### config.mk
export PLATFORM = ihp-sg13g2
export DESIGN_NAME = data_sampler_mv
export DESIGN_NICKNAME = d
export VERILOG_FILES = /design/src/rtl/uart_rx_pkg.sv /design/src/rtl/bit_sync.sv /design/src/rtl/data_sampler_mv.sv
export SDC_FILE = /design/constraint.sdc
export NUM_CORES = 1
export LEC_CHECK = 0
export ABC_AREA = 1
export BUFFER_PORTS_ARGS = -buffer_cell sg13g2_buf_1
export CAP_MARGIN = 20
export CORE_MARGIN = 35
export CORE_UTILIZATION = 40
export DETAILED_ROUTE_END_ITERATION = 10
export HOLD_SLACK_MARGIN = 0.06
export PLACE_DENSITY_LB_ADDON = 0.1
export SYNTH_ARGS = -nofsm -noshare
export SYNTH_HDL_FRONTEND = slang
export SYNTH_SLANG_ARGS = --single-unit
### constraint.sdc
create_clock -name clk -period 2 [get_ports clk]
set_clock_uncertainty 0.2 [all_clocks]
set_input_delay 0.4 -clock clk [delete_from_list [all_inputs] [get_ports clk]]
set_output_delay 0.4 -clock clk [all_outputs]
set_load 0.03 [all_outputs]
### src/rtl/uart_rx_pkg.sv
// Shared UART RX definitions.
//   PRESCALE_W_DEF : default width of prescale / edge counter buses
//   IDLE_LVL       : idle (mark) level of the serial line
//   cnt_width()    : width needed to hold a sample count of 0..n
//   popcount()     : number of set bits in an up-to-8-bit vector (majority vote helper)
package uart_rx_pkg;

    localparam int unsigned PRESCALE_W_DEF = 5;
    localparam logic        IDLE_LVL       = 1'b1;

    function automatic int unsigned cnt_width(input int unsigned n);
        return $clog2(n + 1);
    endfunction

    function automatic logic [3:0] popcount(input logic [7:0] v);
        logic [3:0] cnt;
        cnt = '0;
        for (int i = 0; i < 8; i++) begin
            cnt = cnt + 4'(v[i]);
        end
        return cnt;
    endfunction

endpackage

### src/rtl/bit_sync.sv
// Single-bit synchroniser chain.
//   clk : destination clock
//   rst : asynchronous, active-low reset; all stages load RESET_VAL
//   d   : asynchronous input
//   q   : synchronised output; STAGES = 0 passes d straight through
module bit_sync #(
    parameter int unsigned STAGES    = 2,
    parameter logic        RESET_VAL = 1'b1
) (
    input  logic clk,
    input  logic rst,
    input  logic d,
    output logic q
);

    if (STAGES == 0) begin : g_bypass
        assign q = d;
    end else begin : g_chain
        logic [STAGES-1:0] sync_q;

        always_ff @(posedge clk or negedge rst) begin
            if (!rst) begin
                sync_q <= {STAGES{RESET_VAL}};
            end else begin
                sync_q[0] <= d;
                for (int i = 1; i < STAGES; i++) begin
                    sync_q[i] <= sync_q[i-1];
                end
            end
        end

        assign q = sync_q[STAGES-1];
    end

endmodule

### src/rtl/data_sampler_mv.sv
// UART RX oversampling data sampler with majority vote.
// Synchronises rx_in, captures NUM_SAMPLES consecutive samples centred on the bit midpoint and
// votes them at the last edge of the bit.
//   clk         : oversampling clock (prescale x baud)
//   rst         : asynchronous, active-low reset
//   rx_in       : serial line, idle high
//   prescale    : oversampling ratio; edge_cnt runs 0..prescale-1
//   dat_samp_en : sampling enable from the RX FSM
//   edge_cnt    : position inside the current bit
//   sampled_bit : majority-voted bit, held until the next strobe
//   sampled_vld : one-cycle strobe, sampled_bit updated this cycle
//   noise_err   : samples of the voted bit disagreed (qualified by sampled_vld)
//   cfg_err     : prescale too small for the sample window; sampling suppressed
module data_sampler_mv
    import uart_rx_pkg::*;
#(
    parameter int unsigned PRESCALE_W  = PRESCALE_W_DEF,
    parameter int unsigned NUM_SAMPLES = 3,
    parameter int unsigned SYNC_STAGES = 2
) (
    input  logic                  clk,
    input  logic                  rst,
    input  logic                  rx_in,
    input  logic [PRESCALE_W-1:0] prescale,
    input  logic                  dat_samp_en,
    input  logic [PRESCALE_W-1:0] edge_cnt,
    output logic                  sampled_bit,
    output logic                  sampled_vld,
    output logic                  noise_err,
    output logic                  cfg_err
);

    localparam int unsigned HALF  = NUM_SAMPLES / 2;
    localparam int unsigned CNT_W = cnt_width(NUM_SAMPLES);

    if ((NUM_SAMPLES % 2) == 0 || NUM_SAMPLES > 7) begin : g_bad_num_samples
        $error("data_sampler_mv: NUM_SAMPLES must be odd and in 1..7");
    end

    logic rx_s;

    bit_sync #(
        .STAGES    (SYNC_STAGES),
        .RESET_VAL (IDLE_LVL)
    ) u_rx_sync (
        .clk (clk),
        .rst (rst),
        .d   (rx_in),
        .q   (rx_s)
    );

    logic [NUM_SAMPLES-1:0] samp_q, samp_d;
    logic [CNT_W-1:0]       cnt_q, cnt_d;
    logic                   bit_q, bit_d;
    logic                   vld_q, vld_d;
    logic                   noise_q, noise_d;
    logic                   cfg_err_q;

    // Sample window placement
    logic [PRESCALE_W-1:0] mid, start;
    logic [PRESCALE_W:0]   win_end;
    logic                  cfg_bad, active, in_range, take, evaluate;

    always_comb begin
        mid      = prescale >> 1;
        start    = (mid >= PRESCALE_W'(HALF)) ? mid - PRESCALE_W'(HALF) : '0;
        win_end  = {1'b0, start} + (PRESCALE_W+1)'(NUM_SAMPLES);
        cfg_bad  = {1'b0, prescale} < (PRESCALE_W+1)'(NUM_SAMPLES + 1);
        // The live compare covers the cycle before the registered flag catches up.
        active   = dat_samp_en & ~cfg_bad & ~cfg_err_q;
        in_range = edge_cnt < prescale;
        take     = active & in_range & (edge_cnt >= start) & ({1'b0, edge_cnt} < win_end);
        evaluate = active & in_range & (edge_cnt == prescale - PRESCALE_W'(1));
    end

    // Vote sees the sample taken this cycle when window end and evaluate coincide.
    logic [NUM_SAMPLES:0]   shift_full;
    logic [NUM_SAMPLES-1:0] samp_shift, vote_vec;
    logic [CNT_W-1:0]       cnt_inc, vote_cnt;
    logic [3:0]             ones;

    always_comb begin
        shift_full = {samp_q, rx_s};
        samp_shift = shift_full[NUM_SAMPLES-1:0];
        cnt_inc    = (cnt_q == CNT_W'(NUM_SAMPLES)) ? cnt_q : cnt_q + CNT_W'(1);
        vote_vec   = take ? samp_shift : samp_q;
        vote_cnt   = take ? cnt_inc : cnt_q;
        ones       = popcount(8'(vote_vec));
    end

    always_comb begin
        samp_d  = samp_q;
        cnt_d   = cnt_q;
        bit_d   = bit_q;
        vld_d   = 1'b0;
        noise_d = noise_q;
        if (!active) begin
            samp_d = '0;
            cnt_d  = '0;
        end else if (evaluate) begin
            samp_d = '0;
            cnt_d  = '0;
            // A partial bit (window not fully seen) produces no strobe.
            if (vote_cnt == CNT_W'(NUM_SAMPLES)) begin
                bit_d   = ones > 4'(HALF);
                vld_d   = 1'b1;
                noise_d = (ones != 4'd0) && (ones != 4'(NUM_SAMPLES));
            end
        end else if (take) begin
            samp_d = samp_shift;
            cnt_d  = cnt_inc;
        end
    end

    always_ff @(posedge clk or negedge rst) begin
        if (!rst) begin
            samp_q    <= '0;
            cnt_q     <= '0;
            bit_q     <= IDLE_LVL;
            vld_q     <= 1'b0;
            noise_q   <= 1'b0;
            cfg_err_q <= 1'b0;
        end else begin
            samp_q    <= samp_d;
            cnt_q     <= cnt_d;
            bit_q     <= bit_d;
            vld_q     <= vld_d;
            noise_q   <= noise_d;
            cfg_err_q <= cfg_bad;
        end
    end

    assign sampled_bit = bit_q;
    assign sampled_vld = vld_q;
    assign noise_err   = noise_q;
    assign cfg_err     = cfg_err_q;

endmodule

### ihp-sg13g2_excerpts/config.mk
# Some lines of ihp-sg13g2/config.mk
# The design's config.mk overrides what is set with ?=.
export DONT_USE_CELLS += \
sg13g2_lgcp_1 \
sg13g2_sighold \
sg13g2_slgcp_1 \
sg13g2_dfrbp_2
export IO_PLACER_V ?= Metal2
export IO_PLACER_H ?= Metal3
export CORE_MARGIN ?= 17.5
export PLACE_DENSITY ?= 0.65
export MIN_ROUTING_LAYER    ?= Metal2
export MAX_ROUTING_LAYER    ?= Metal5
### ihp-sg13g2_excerpts/tech.lef
# Some lines of ihp-sg13g2/lef/sg13g2_tech.lef
LAYER Metal2
  TYPE ROUTING ;
  DIRECTION VERTICAL ;
  PITCH 0.48 ;
  WIDTH 0.20 ;
END Metal2
LAYER Metal3
  TYPE ROUTING ;
  DIRECTION HORIZONTAL ;
  PITCH 0.42 ;
  WIDTH 0.20 ;
END Metal3
LAYER Metal4
  TYPE ROUTING ;
  DIRECTION VERTICAL ;
  PITCH 0.48 ;
  WIDTH 0.20 ;
END Metal4
LAYER Metal5
  TYPE ROUTING ;
  DIRECTION HORIZONTAL ;
  PITCH 0.42 ;
  WIDTH 0.20 ;
END Metal5
# Some lines of ihp-sg13g2/lef/sg13g2_stdcell.lef
SITE CoreSite
  CLASS CORE ;
  SIZE 0.48 BY 3.78 ;
END CoreSite
### ihp-sg13g2_excerpts/setRC.tcl
# Some lines of ihp-sg13g2/setRC.tcl
# kohm/um and pF/um, for estimates until the routed wires are extracted.
set_layer_rc -layer Metal2 -resistance 2.53519E-03 -capacitance 1.69121E-04
set_layer_rc -layer Metal3 -resistance 1.54329E-03 -capacitance 1.82832E-04
set_layer_rc -layer Metal4 -resistance 6.31424E-04 -capacitance 1.66454E-04
set_layer_rc -layer Metal5 -resistance 6.84051E-04 -capacitance 8.57431E-05
set_wire_rc -signal -resistance 2.07259E-03 -capacitance 1.73072E-04
set_wire_rc -clock -resistance 2.48603E-03 -capacitance 1.44812E-04
### ihp-sg13g2_excerpts/cells.lib
/* Excerpt of the cell library that the flow read, with its values unchanged. It holds, for a
   selection of cell families, the type with the most total area after synthesis of the first run.
   Some cells of the worst setup path after layout of the first run are included. Delay tables are
   given for some arcs of that path. Other cells, attributes and tables are omitted. */
/* ihp-sg13g2/lib/sg13g2_stdcell_typ_1p20V_25C.lib */
library (sg13g2_stdcell_typ_1p20V_25C) {
  delay_model : table_lookup;
  capacitive_load_unit (1,pf);
  leakage_power_unit : "1pW";
  time_unit : "1ns";
  voltage_unit : "1V";
  nom_temperature : 25;
  nom_voltage : 1.2;
  operating_conditions (sg13g2_stdcell_typ_1p20V_25C) {
    process : 1;
    temperature : 25;
    voltage : 1.2;
  }
  lu_table_template (TIMING_DELAY_7x7ds1) {
    variable_1 : input_net_transition;
    variable_2 : total_output_net_capacitance;
  }
  cell (sg13g2_buf_1) {
    area : 7.2576;
    pin (X) {
      direction : "output";
      function : "A";
      timing () {
        related_pin : "A";
        timing_sense : positive_unate;
        timing_type : combinational;
        cell_rise (TIMING_DELAY_7x7ds1) {
          index_1 ("0.0186, 0.0966, 0.174, 0.3294, 0.6408, 1.263, 2.5074");
          index_2 ("0.001, 0.0234, 0.039, 0.0648, 0.108, 0.18, 0.3");
          values ( \
            "0.0497009, 0.115315, 0.158891, 0.230819, 0.350969, 0.551218, 0.884669", \
            "0.0829743, 0.149228, 0.192875, 0.26469, 0.385024, 0.585176, 0.91895", \
            "0.103788, 0.170779, 0.214343, 0.286279, 0.406452, 0.606907, 0.940268", \
            "0.132908, 0.202704, 0.246186, 0.317797, 0.437829, 0.63809, 0.971759", \
            "0.172056, 0.249008, 0.292117, 0.363637, 0.483223, 0.683356, 1.01661", \
            "0.224761, 0.315172, 0.358203, 0.429152, 0.5489, 0.747993, 1.08054", \
            "0.295565, 0.406667, 0.45348, 0.525325, 0.64542, 0.845755, 1.1786" \
          );
        }
      }
    }
    pin (A) {
      direction : "input";
      capacitance : 0.00226339;
    }
  }
  cell (sg13g2_dfrbpq_1) {
    area : 48.9888;
    cell_leakage_power : 510.516;
    pin (Q) {
      direction : "output";
      function : "IQ";
    }
    pin (CLK) {
      direction : "input";
      capacitance : 0.00276968;
    }
    pin (D) {
      direction : "input";
      capacitance : 0.00141962;
    }
    pin (RESET_B) {
      direction : "input";
      capacitance : 0.00508666;
    }
    ff (IQ,IQN) {
      clear : "RESET_B'";
      clocked_on : "CLK";
      next_state : "D";
    }
  }
  cell (sg13g2_inv_1) {
    area : 5.4432;
    cell_leakage_power : 63.0032;
    pin (Y) {
      direction : "output";
      function : "!(A)";
    }
    pin (A) {
      direction : "input";
      capacitance : 0.00286745;
    }
  }
  cell (sg13g2_nand2_1) {
    area : 7.2576;
    cell_leakage_power : 81.2456;
    pin (Y) {
      direction : "output";
      function : "!(A*B)";
      timing () {
        related_pin : "A";
        timing_sense : negative_unate;
        timing_type : combinational;
        cell_rise (TIMING_DELAY_7x7ds1) {
          index_1 ("0.0186, 0.0966, 0.174, 0.3294, 0.6408, 1.263, 2.5074");
          index_2 ("0.001, 0.0234, 0.039, 0.0648, 0.108, 0.18, 0.3");
          values ( \
            "0.022718, 0.0868603, 0.130096, 0.20142, 0.320847, 0.520133, 0.85146", \
            "0.0437056, 0.129513, 0.174291, 0.246105, 0.365471, 0.565524, 0.89649", \
            "0.0541793, 0.163308, 0.213434, 0.287968, 0.407899, 0.606988, 0.938816", \
            "0.0673349, 0.215685, 0.278617, 0.36541, 0.493274, 0.695091, 1.0268", \
            "0.0822709, 0.29173, 0.37664, 0.49014, 0.644312, 0.865312, 1.20561", \
            "0.0964593, 0.388683, 0.511224, 0.665425, 0.871485, 1.1448, 1.53076", \
            "0.10454, 0.507495, 0.681373, 0.905076, 1.19194, 1.56387, 2.05647" \
          );
        }
      }
    }
    pin (A) {
      direction : "input";
      capacitance : 0.00288593;
    }
    pin (B) {
      direction : "input";
      capacitance : 0.00297812;
    }
  }
  cell (sg13g2_nor2_1) {
    area : 7.2576;
    cell_leakage_power : 82.9235;
    pin (Y) {
      direction : "output";
      function : "!(A+B)";
    }
    pin (A) {
      direction : "input";
      capacitance : 0.00304068;
    }
    pin (B) {
      direction : "input";
      capacitance : 0.00291906;
    }
  }
  cell (sg13g2_nor2_2) {
    area : 10.8864;
    pin (Y) {
      direction : "output";
      function : "!(A+B)";
      timing () {
        related_pin : "A";
        timing_sense : negative_unate;
        timing_type : combinational;
        cell_rise (TIMING_DELAY_7x7ds1) {
          index_1 ("0.0186, 0.0966, 0.174, 0.3294, 0.6408, 1.263, 2.5074");
          index_2 ("0.001, 0.0234, 0.039, 0.0648, 0.108, 0.18, 0.3");
          values ( \
            "0.0393946, 0.106203, 0.15156, 0.226241, 0.351065, 0.55913, 0.905332", \
            "0.0627281, 0.136898, 0.183051, 0.258155, 0.383367, 0.591488, 0.938075", \
            "0.0745904, 0.16073, 0.209575, 0.286174, 0.411712, 0.620061, 0.966714", \
            "0.0886413, 0.198483, 0.254663, 0.338018, 0.468399, 0.678387, 1.02547", \
            "0.103554, 0.253653, 0.325128, 0.424193, 0.570256, 0.792368, 1.14477", \
            "0.12346, 0.326083, 0.422011, 0.551189, 0.728166, 0.984079, 1.36435", \
            "0.151259, 0.4223, 0.551574, 0.725507, 0.961217, 1.27751, 1.72753" \
          );
        }
      }
    }
    pin (A) {
      direction : "input";
      capacitance : 0.00580332;
    }
    pin (B) {
      direction : "input";
      capacitance : 0.00560432;
    }
  }
  cell (sg13g2_xnor2_1) {
    area : 14.5152;
    cell_leakage_power : 194.767;
    pin (Y) {
      direction : "output";
      function : "!(A^B)";
    }
    pin (A) {
      direction : "input";
      capacitance : 0.00562179;
    }
    pin (B) {
      direction : "input";
      capacitance : 0.00508831;
    }
  }
}
# After elaboration in Yosys (flattened, before gate mapping)
# Cells that the tools add are included.
# op_classes
bitwise	8
n_addsub	6
eq_ne	4
n_reduce_logical	3
magnitude_cmp	6
n_mux	11
# ops
cell	count
$mux W3	3
$mux W2	4
$add A5 B2 Y6 const B	1
$and A1 B1 Y1	6
$lt A5 B6 Y1	1
$eq A5 B5 Y1	1
$ge A5 B5 Y1	1
$lt A5 B3 Y1 const B	1
$lt A5 B5 Y1	1
$mux W5	1
$sub A4 B1 Y5 const B	1
$sub A5 B1 Y5 const B	1
$eq A2 B2 Y1 const B	2
$ge A4 B1 Y1 const B	1
$reduce_bool A4 Y1	1
$add A2 B1 Y3	1
$gt A3 B1 Y1 const B	1
$mux W1	3
$ne A3 B2 Y1 const B	1
$reduce_and A3 Y1	1
$add A1 B1 Y2	1
$add A2 B1 Y2 const B	1
$not A1 Y1	2
$logic_and A1 B1 Y1	1
# word_totals
word_cells	45
inputBits	14
output_inout_bits	4
reg_bits	11

# Depth between registers and ports, before layout
# Gate-level depths: netlist of the first run.
# depth
depth_word	12
ltp_mapped	17
depth_no_buf	16

# Modules after synthesis
# From an unflattened synthesis of the first run, not the netlist that was laid out.
# unflattened
cells_unflattened	116
hier_area_um2	1516.8
# modules_own_cells
module	area_each_um2	n_inst	cells_each	seq_area_each_um2
data_sampler_mv	1404.3	1	112	440.9
bit_sync	112.5	1	4	98.0

# Least setup slack after synthesis of the first run
# OpenSTA, ideal clock, no wires.
# synth_path
path_type	in2reg
start	input port prescale[2]
end	register bit_q (netlist: sampled_bit)
setup_time_ns	0.117
path_slack_ns	0.252
n_path_buf	1
t_required_ns	1.683
arrival_ns	1.431
path_stages	15
path_cell_list	buf_8 -> nor2_2 -> nand2_2 -> nand2_2 -> nand2_2 -> nand2_1 -> nand2_1 -> nand2_1 -> nor2b_2 -> nand2_2 -> nand2_2 -> nand3_1 -> a21oi_1 -> o21ai_1 -> nand2_1
# synth_between
elab_chain_len	11
# synth_rtl
item	line	rtl
start, declared	data_sampler_mv.sv:24	input logic [PRESCALE_W-1:0] prescale,
parallel branches: the longest is 11 deep, another holds $add A5 B2 Y6	n/a	
end signal, assigned	data_sampler_mv.sv:126	bit_q <= bit_d;
end, declared	data_sampler_mv.sv:54	logic bit_q, bit_d;
# Several ways; the timed one is not identified.
# A chain may end at the register's enable or synchronous reset.

# Final worst setup path of the first run
# Same ends and word-level chain as after synthesis.

# Cells and area after synthesis of the first run, for the excerpt's cell types
# synth_cells_by_type
cell_type	count	total_area_um2
dfrbpq_1	11	538.9
nand2_1	32	232.2
inv_1	22	119.8
nor2_1	15	108.9
xnor2_1	6	87.1
nor2_2	1	10.9
other types (15)	49	522.4
all cells	136	1620.1

# Worst setup path after layout of the first run, arc by arc
# With extracted wires. A load is pins plus wire; the timer also models wire resistance, so a delay can differ from the table's value at that load.
# layout_path_start
path_type	in2reg
port_arrival_ns	0.4000
# layout_path_arcs
cell_type	arc	edges	input_wire_delay_ns	input_slew_ns	load_pF	cell_delay_ns	out_arrival_ns
buf_1	A to X	fall to fall	0.0001	0.0001	0.0335	0.1219	0.5219
nor2_2	A to Y	fall to rise	0.0007	0.1089	0.0206	0.1312	0.6538
nand2_2	A to Y	rise to fall	0.0001	0.1070	0.0245	0.1140	0.7679
nand2_2	A to Y	fall to rise	0.0002	0.0950	0.0107	0.0576	0.8258
nand2_2	A to Y	rise to fall	0.0001	0.0477	0.0088	0.0539	0.8797
nand2_1	B to Y	fall to rise	0.0001	0.0459	0.0041	0.0451	0.9249
nand2_1	A to Y	rise to fall	0.0000	0.0345	0.0034	0.0455	0.9704
nand2_1	A to Y	fall to rise	0.0000	0.0350	0.0047	0.0384	1.0089
nor2b_2	B_N to Y	rise to rise	0.0000	0.0399	0.0121	0.1216	1.1306
buf_1	A to X	rise to rise	0.0002	0.0695	0.0226	0.1351	1.2658
nand3_1	A to Y	rise to fall	0.0000	0.0994	0.0076	0.1137	1.3795
nand2_2	B to Y	fall to rise	0.0001	0.0941	0.0116	0.0674	1.4470
nor2_1	B to Y	rise to fall	0.0001	0.0489	0.0080	0.0494	1.4964
o21ai_1	A2 to Y	fall to rise	0.0000	0.0389	0.0043	0.0899	1.5864
nand2_1	A to Y	rise to fall	0.0000	0.0800	0.0022	0.0538	1.6402
# layout_capture
arrival_ns	1.6402
t_required_ns	1.8534
path_slack_ns	0.2132

==> summary.md, run 1 <==
| Metric | Value |
|---|---|
| Maximum fanout along the worst path | 7 |
| CTS root buf | buf_2 |
| Comb power frac | 0.182 |
| Slew HR | 0.9091 |
| Final setup fails | 0 |
| Status | finished, final reports clean |
| Max-cap violations | 0 |
| CTS tree | built |
| Final hold viol count | 0 |
| Routed len/inst | 19.25 um |
| Post-Syn Area | 1620 sq um |
| Most common cell after layout, fill and taps aside | nand2_1 |
| Post-CTS Setup Bufs | 0 |
| Num CTS Buffers | 3 |
| Buf/Inv on CP | 2 |
| Worst Setup Path Type | input pin to flip-flop |
| Syn Inst Count | 136 |
| CP max stage cell | buf_1 |
| Setup TNS | 0 ps |
| Largest net degree at the start of global routing | 9 |
| Post-synthesis compound-gate area fraction | 0.08952 |
| Internal Power | 0.3639 mW |
| Crit path DAT | 1640 ps |
| Clock share of power | 0.163 |
| Die area | 17860 sq um |
| Sequential power share | 0.655 |
| Xor/xnor share of the synthesized area | 0.07167 |
| Post-layout util | 0.4806 |
| Worst-path cell chain | buf_1 > nor2_2 > nand2_2 > nand2_2 > nand2_2 > nand2_1 > nand2_1 > nand2_1 > nor2b_2 > buf_1 > nand3_1 > nand2_2 > nor2_1 > o21ai_1 > nand2_1 |
| Area Growth Syn to Fin | 13.66% |
| Hold crit path type | flip-flop to flip-flop |
| Startpoint class of the critical path | input pin |
| DR WL Metal3 | 1535 um |
| Power Density | 249.6 nW/um^2 |
| DRT iter0 DRCs | 36 |
| Grt ovf | 0 |
| Post-DRT Antenna Nets | 0 |
| Max clock buf depth | 2 |
| Commonest non-fill, non-tap cells in the layout | nand2_1 (32), buf_1 (27), inv_1 (23) |
| RSZ-0062 raised after global routing | false |
| Htree depth | 1 |
| DIE WIDTH | 133.6 um |
| Vias per Instance | 5.126 |
| Antenna Cells | 0 |
| Rows | 16 |
| Port bufs | 17 |
| Synth Register Bits | 11 |
| Sw frac | 0.2080 |
| GRT Total Usage | 0.02554 |
| Post-Syn Area per Cell | 11.91 sq um |
| Yosys warns | 1 |
| Final layout net count | 182 |
| Via count | 856 |
| CP required | 1850 ps |
| Mapped Nets | 150 |
| Max-fanout violation count | 0 |
| Die Ht | 133.6 um |
| Simple-Gate Fraction of Synth Area | 0.4177 |
| CP endpoint kind | flip-flop |
| HPWL after DPL | 2768 um |
| Largest delay share family, worst path | simple AND/OR/NAND/NOR gates |
| Metal4 WL | 51 um |
| Metal2 Routed Length | 1629 um |
| Share of layout cells above drive strength 1 | 0.08383 |
| Worst-Margin Slew | 227.8 ps |
| Antenna violations before repair | 0 |
| Core area | 3832 sq um |
| Reg clk slew, reported paths | 60 ps |
| Tmin final | 1787 ps |
| Clock latency at the later pin of the worst-skew pair | 160 ps |
| Seq/Total Area, Yosys | 0.3326 |
| Peak Freq | 559.7 MHz |
| Largest family of logic cells by synthesized area | simple AND/OR/NAND/NOR gates |
| Pleak | 125.8 nW |
| Slew Viols, Final | 0 |
| Initial Util | 0.4228 |
| Total clock sinks | 11 |
| First-pass GRT wire length | 5140 um |
| Fin crit share | 0.8934 |
| Drt total wl | 3215 um |
| Residual DRC | 0 |
| Post-synthesis mux area share | 0 |
| Vias in the first global route | 900 |
| Final GP Congestion | 0.4815 |
| Max stage delay on crit path | 140 ps |
| Max VDD drop | 1.897 mV |
| IO Count | 18 |
| DRT Pass-1 Iters | 4 |
| Tap cells | 0 |
| Post-synth cell types | 21 |
| Psw | 0.09559 mW |
| Post-CTS sizing | 0 |
cell families (layout without fill, tap and decap cells):
kind of cell           after synthesis  count (layout)
flip-flops                          11              11
XOR/XNOR                             8               8
AND/OR/NAND/NOR                     79              79
AO/OA/AOI/OAI                       15              15
buffers and inverters               23              54
cell type report:
| cell class | count | area (sq um) |
|---|---|---|
| Fill cell | 265 | 1990 |
| Multi-Input combinational cell | 102 | 938.0 |
| Sequential cell | 11 | 538.9 |
| Timing Repair Buffer | 28 | 212.3 |
| Inverter | 22 | 119.8 |
| Clock buffer | 3 | 27.22 |
| Clock inverter | 1 | 5.443 |
routing by layer:
layer   track usage  part of all wire  vias up
Metal1            -                 -      500
Metal5            0                 0        -
Metal2      0.05606              0.51      342
Metal3      0.04686              0.48       14
Metal4            0             0.016        0
power by group through the flow:
stage / logic, mW / clock network (mW) / registers, mW
3_3_place_gp: 0.0821 / 0 / 0.306
2_1_floorplan: 0.0557 / 0 / 0.307
4_1_cts: 0.0837 / 0.0785 / 0.301
3_5_place_dp: 0.0820 / 0 / 0.306
6_report: 0.0836 / 0.0751 / 0.301
5_1_grt: 0.0942 / 0.0840 / 0.300
registers in the layout, indices dropped and copies added (netlist names):
register / flops
u_rx_sync.g_chain.sync_q: 2
cfg_err: 1
sampled_vld: 1
noise_err: 1
sampled_bit: 1
cnt_q: 2
samp_q: 3
worst reg2reg max path, delay by kind of cell (launching register included):
kind / cells / stage delay [ps]
buffers and inverters: 2 / 200
DFF: 1 / 190
and+or+nand+nor: 7 / 540
AOI/OAI and AO/OA: 2 / 140
synth_stat cells, drive strengths merged:
cell type | instances | area share
nand3 | 12 | 0.067
inv | 22 | 0.074
buf | 1 | 0.015
dfrbpq | 11 | 0.33
and3 | 1 | 0.0078
nand3b | 2 | 0.016
nor2b | 1 | 0.0078
o21ai | 4 | 0.022
xor2 | 2 | 0.018
nand4 | 1 | 0.0067
a21oi | 7 | 0.039
nor4 | 1 | 0.013
nor3 | 1 | 0.0056
a22oi | 3 | 0.020
nand2 | 40 | 0.20
xnor2 | 6 | 0.054
a21o | 1 | 0.0078
nor2 | 16 | 0.074
nand2b | 4 | 0.022
repair_timing:
item / CTS / global route
endpoints found under the hold margin: 1 / 0
endpoints found under the setup margin: 0 / 0
hold buffers: 1 / 0
final timing paths:
kind,start,to,slack (ps),depth (start not counted)
worst max register to register,cfg_err,sampled_bit,620,11
max in group asynchronous,rst,cnt_q[0],1050,2
worst min register to register,noise_err,noise_err,100,2
worst max-delay path,prescale[2],sampled_bit,210,15
worst min-delay path,noise_err,noise_err,100,2
min in group asynchronous,rst,u_rx_sync.g_chain.sync_q[0],260,1
stage by stage:
| step | instance area (sq um) | total power [mW] | setup slack [ps] | hold slack, ps | std cells |
|---|---|---|---|---|---|
| 4_1_cts | 1842 | 0.4629 | 215.5 | 106.6 | 167 |
| 3_5_place_dp | 1793 | 0.3881 | 30.72 | -15.78 | 162 |
| 5_1_grt | 1842 | 0.4787 | 66.54 | 123.3 | 167 |
| 3_3_place_gp | 1793 | 0.3882 | 61.94 | -15.82 | 162 |
| 2_1_floorplan | 1620 | 0.3623 | 252.4 | -16.42 | 136 |
| 6_report | 1842 | 0.4596 | 213.2 | 98.51 | 167 |
No activity file was read; power rests on OpenSTA's default activity.
==> inputs of run 2 (changes only) <==
--- a/config.mk
+++ b/config.mk
@@ -13,6 +13,7 @@
 export DETAILED_ROUTE_END_ITERATION = 10
 export HOLD_SLACK_MARGIN = 0.06
 export PLACE_DENSITY_LB_ADDON = 0.1
+export SETUP_SLACK_MARGIN = 0.5
 export SYNTH_ARGS = -nofsm -noshare
 export SYNTH_HDL_FRONTEND = slang
 export SYNTH_SLANG_ARGS = --single-unit
==> run 2 against run 1 <==
Effect of this change: hold slack got worse by 4.2 ps; wire length grew 11%; register-to-register slack got worse by 40 ps; flip-flop and latch count unchanged; count of clock-buffer cells in the layout stayed put; global-route usage increased by 0.15 points; clock power is 3.2% higher; die area is the same; sequential power about the same; sequential share of layout area down 4.5 points; core utilization grew 8.8 points; critical path type unchanged.
==> summary.md, run 2 (same netlist as run 1, synthesis figures left out) <==
| Metric | Value |
|---|---|
| Reg clk slew, reported paths | 60 ps |
| Grt ovf | 0 |
| Fin crit share | 0.8242 |
| Comb power frac | 0.229 |
| Slew HR | 0.9310 |
| Die area | 17860 sq um |
| Post-layout util | 0.5687 |
| CP dominant cell by count | nand2_2 |
| CTS tree | built |
| Residual DRC | 0 |
| Reg-to-reg endpoint | sampled_bit |
| CTS root buf | buf_2 |
| Max-cap violations | 0 |
| Power Density | 224.8 nW/um^2 |
| Worst-path cell chain | buf_16 > nor2_2 > nand2_2 > nand2_2 > nand2_2 > nand2_2 > nand2_2 > nand2_2 > nor2b_2 > nand2_2 > nand2_2 > nand3_1 > buf_4 > a21oi_1 > o21ai_1 > nand2_1 |
| Setup TNS | 0 ps |
| GR Util Metal2 | 0.06410 |
| IO Count | 18 |
| Rows | 16 |
| Final GP Congestion | 0.4766 |
| Slew Viols, Final | 0 |
| DRT iter0 DRCs | 17 |
| Largest register FFs | 3 |
| Vias in the first global route | 985 |
| Worst R2R Start | cfg_err |
| Hold crit path type | flip-flop to flip-flop |
| Worst reg-to-reg setup slack | 580 ps |
| Final setup fails | 0 |
| Drt total wl | 3556 um |
| Final layout net count | 196 |
| Via count | 938 |
| Psw | 0.1058 mW |
| Total clock sinks | 11 |
| Max stage delay on crit path | 110 ps |
| Num CTS Buffers | 3 |
| CP max stage cell | nor2b_2 |
| Pleak | 116.0 nW |
| Placed cell count | 162 |
| Max clock buf depth | 2 |
| CP endpoint kind | flip-flop |
| Max-fanout violation count | 0 |
| Hold Path Stages | 2 |
| Clock share of power | 0.158 |
| Final hold viol count | 0 |
| DRT Pass-1 Iters | 4 |
| Tap cells | 0 |
| DP Worst Slack | 44.93 ps |
| Fillers | 226 |
| Peak Freq | 606.6 MHz |
| Die Ht | 133.6 um |
| CP required | 1850 ps |
| Antenna violations before repair | 0 |
| Multi-input gate area | 1009 sq um |
| Tot Pwr | 0.4899 mW |
| Core area | 3832 sq um |
| Startpoint class of the critical path | input pin |
| DIE WIDTH | 133.6 um |
| HPWL after DPL | 2800 um |
| Fin Hold WS | 94.28 ps |
| HP Start | sampled_bit |
| Placed Area | 1802 sq um |
| GRT Total Usage | 0.02705 |
| Max VDD drop | 2.668 mV |
| Setup WS post-layout | 351.6 ps |
| Largest net degree at the start of global routing | 7 |
| Worst Setup Path Type | input pin to flip-flop |
| Vias per Instance | 5.182 |
| Final instance area | 2179 sq um |
| Area Growth Syn to Fin | 34.49% |
| Biggest register | samp_q |
| Initial Util | 0.4228 |
| Worst Hold End | sampled_bit |
| Register area | 538.9 sq um |
| Sw frac | 0.2159 |
| RSZ-0062 raised after global routing | true |
| Status | finished, final reports clean |
| Clock latency at the later pin of the worst-skew pair | 160 ps |
| Top Registers | samp_q: 3 flops, cnt_q: 2 flops, u_rx_sync.g_chain.sync_q: 2 flops |
| Final cell count without fillers | 181 |
| R2r worst-path depth | 12 |
| Tmin final | 1648 ps |
| GRT Max-Usage Layer | Metal2 |
| Metal4 global-route usage | 0 |
| Htree depth | 1 |
| Most common cell after layout, fill and taps aside | buf_1 |
| Port bufs | 17 |
| Worst-Margin Slew | 172.9 ps |
| Maximum fanout along the worst path | 6 |
| Routed len/inst | 19.65 um |
| Post-DRT Antenna Nets | 0 |
| Internal Power | 0.3840 mW |
| Antenna Cells | 0 |
| Commonest non-fill, non-tap cells in the layout | buf_1 (27), nand2_2 (22), inv_1 (19) |
| Sequential power share | 0.613 |
| First-pass GRT wire length | 5587 um |
| Metal3 usage | 0.04586 |
| Crit path DAT | 1500 ps |
| Share of layout cells above drive strength 1 | 0.2818 |
run 2: cell type report:
type                       instances  area share
clock buffer                       3     0.01249
clock inverter                     1    0.002498
inverter                          22     0.05828
multi-input combinational        102      0.4630
sequential                        11      0.2473
timing repair buffer              42      0.2165
run 2: critical path, delay by kind of cell:
kind,cells,cell delay [ps]
compound gates,2,120
buf+inv,2,170
simple gates,12,800
run 2: layer usage:
metal   wire length, um  vias up
Metal2             1978      403
Metal1                -      524
Metal5               20        -
Metal3             1539        7
Metal4               18        4
run 2: worst max-delay path by stage:
stage	endpoint	slack, ps	cells after the start	from
6_report	sampled_bit	350	16	prescale[2]
5_1_grt	sampled_bit	240	17	prescale[2]
4_1_cts	sampled_bit	360	15	prescale[3]
3_5_place_dp	noise_err	40	15	prescale[2]
3_3_place_gp	sampled_bit	90	15	prescale[2]
2_1_floorplan	sampled_bit	260	15	prescale[2]
run 2: power by group through the flow:
| stage | clock, mW | sequential (mW) | combinational [mW] |
|---|---|---|---|
| after floorplan | 0 | 0.307 | 0.0579 |
| after global placement | 0 | 0.306 | 0.0824 |
| after detailed placement | 0 | 0.306 | 0.0831 |
| after CTS | 0.0806 | 0.300 | 0.101 |
| after global routing | 0.0903 | 0.300 | 0.125 |
| final | 0.0775 | 0.300 | 0.112 |
run 2: timing repair:
action	in CTS	in global routing
endpoints found under the setup margin	8	8
setup buffers	9	5
gates resized for setup	22	22
gates cloned	0	0
hold buffers	1	0
pin swaps	9	10
endpoints found under the hold margin	1	0
==> inputs of run 3 (changes only) <==
==> constraint.sdc (replaced) <==
create_clock -name clk -period 1.7 [get_ports clk]
set_clock_uncertainty 0.2 [all_clocks]
set_input_delay 0.34 -clock clk [delete_from_list [all_inputs] [get_ports clk]]
set_output_delay 0.34 -clock clk [all_outputs]
set_load 0.03 [all_outputs]
==> run 3 against run 2 <==
Effect of this change: count of clock-buffer cells in the layout did not move; die area unchanged; global-route usage increased by 0.20 points; hold slack better by 13 ps; flip-flop and latch count is the same; power grew 21%; via count up 7.9%; core utilization rose by 4.4 points; wire length rose by 6.3%; worst setup slack got worse by 260 ps; cell count rose by 14%; critical path type unchanged; critical endpoint is now noise_err.
==> summary.md, run 3 (same netlist as run 1, synthesis figures left out) <==
| Metric | Value |
|---|---|
| Tap cells | 0 |
| Final hold viol count | 0 |
| Core area | 3832 sq um |
| Die area | 17860 sq um |
| First-pass GRT wire length | 6048 um |
| Final GP Congestion | 0.4780 |
| Fin crit share | 0.9435 |
| Vias per Instance | 4.913 |
| Final cell count without fillers | 206 |
| Antenna Cells | 0 |
| HPWL after DPL | 2979 um |
| Antenna violations before repair | 0 |
| R2r worst-path depth | 12 |
| Rows | 16 |
| Max-cap violations | 0 |
| DIE WIDTH | 133.6 um |
| Commonest non-fill, non-tap cells in the layout | buf_1 (50), nand2_1 (23), inv_1 (18) |
| CP endpoint kind | flip-flop |
| Initial Util | 0.4228 |
| Biggest register | samp_q |
| Most common cell after layout, fill and taps aside | buf_1 |
| Port bufs | 17 |
| Via count | 1012 |
| Internal Power | 0.4653 mW |
| Placed Area | 1987 sq um |
| Hold Path Stages | 2 |
| IO Count | 18 |
| Largest register FFs | 3 |
| Crit path DAT | 1450 ps |
| Residual DRC | 0 |
| DRT Pass-1 Iters | 4 |
| Vias in the first global route | 1091 |
| Die Ht | 133.6 um |
| CTS tree | built |
| Tmin final | 1604 ps |
| Pleak | 106.1 nW |
| Max VDD drop | 2.855 mV |
| GRT Total Usage | 0.02905 |
| RSZ-0062 raised after global routing | true |
| Top Registers | samp_q: 3 flops, cnt_q: 2 flops, u_rx_sync.g_chain.sync_q: 2 flops |
| DRT iter0 DRCs | 49 |
| Grt ovf | 0 |
| Worst Setup Path Type | input pin to flip-flop |
| CTS root buf | buf_2 |
| Max-fanout violation count | 0 |
| Final layout net count | 221 |
| Num CTS Buffers | 3 |
| Total clock sinks | 11 |
| Maximum fanout along the worst path | 5 |
| Largest net degree at the start of global routing | 9 |
| Post-layout util | 0.6122 |
| Sw frac | 0.2162 |
| Max clock buf depth | 2 |
| Final setup fails | 0 |
| Slew Viols, Final | 0 |
| Reg clk slew, reported paths | 60 ps |
| Final instance area | 2346 sq um |
| Psw | 0.1284 mW |
| Clock latency at the later pin of the worst-skew pair | 160 ps |
| Status | finished, final reports clean |
| Power Density | 253.1 nW/um^2 |
| Drt total wl | 3781 um |
| Post-DRT Antenna Nets | 0 |
| Worst-Margin Slew | 219.6 ps |
| Clock share of power | 0.151 |
| CP required | 1550 ps |
| Share of layout cells above drive strength 1 | 0.2379 |
| Slew HR | 0.9124 |
| Startpoint class of the critical path | input pin |
| Peak Freq | 623.5 MHz |
| Placed cell count | 187 |
| Comb power frac | 0.253 |
| Htree depth | 1 |
| Hold crit path type | flip-flop to flip-flop |
| Sequential power share | 0.596 |
| Area Growth Syn to Fin | 44.79% |
| Routed len/inst | 18.35 um |
run 3: changes by cell type in the layout (fill, tap and decap cells not counted), moves of 3 or more:
cell | before | now
buf_1 | 27 | 50
buf_2 | 9 | 13
buf_4 | 3 | 0
nand2_1 | 18 | 23
nand2_2 | 22 | 17
run 3: worst max-delay path: stages:
cell and delay [ps]:
buf_16 60, nor2_2 100, buf_1 90, nand3_1 110
nand3_1 60, nand2_1 70, inv_2 30, nand2_2 50
nand2_2 30, nand2_2 70, nand2_2 70, buf_1 80
nand2_2 50, nand2_2 40, inv_2 40, nand2_2 30
nand3_1 80, nand2_1 50
run 3: layout make-up:
class / instances / area [sq um]
fill: 221 / 1486
multi-input combinational: 102 / 997.9
timing repair buffer: 67 / 647.7
sequential: 11 / 538.9
inverter: 22 / 128.8
clock buffer: 3 / 27.22
clock inverter: 1 / 5.443
run 3: worst paths after layout:
path                              from          end  slack, ps
max                        prescale[2]    noise_err        100
min                        sampled_bit  sampled_bit        110
max reg2reg                    cfg_err    noise_err        340
min reg2reg                sampled_bit  sampled_bit        110
max in group asynchronous          rst    samp_q[2]        820
min in group asynchronous          rst     cnt_q[1]        200
run 3: what timing repair did:
item	CTS	global route
cloned	0	0
pin swaps	9	10
resized for setup	25	12
hold buffers	1	1
hold endpoints to repair	1	1
endpoints found under the setup margin	8	8
setup buffers	12	1
run 3: power groups by stage:
stage	Clock, mW	Sequential, mW	Combinational [mW]
global placement	0	0.360	0.110
floorplan	0	0.361	0.0681
global route	0.102	0.353	0.165
detailed placement	0	0.360	0.112
finish	0.0896	0.354	0.150
CTS	0.0928	0.353	0.138
run 3: through the flow:
step | power, mW | hold slack (ps) | setup TNS, ps | setup WS, ps
after floorplan | 0.4288 | -16.42 | 0 | 20.31
after global placement | 0.4699 | -14.84 | -347.0 | -88.88
after detailed placement | 0.4717 | -15.51 | -430.2 | -128.0
after CTS | 0.5842 | 66.71 | 0 | 104.9
after global routing | 0.6200 | 121.6 | -12.21 | -7.438
final | 0.5938 | 107.2 | 0 | 96.05
run 3: per-layer routing:
metal / global-route usage / routed length, um
Metal5: 0 / 0
Metal4: 0 / 12
Metal3: 0.04706 / 1652
Metal2: 0.07164 / 2116
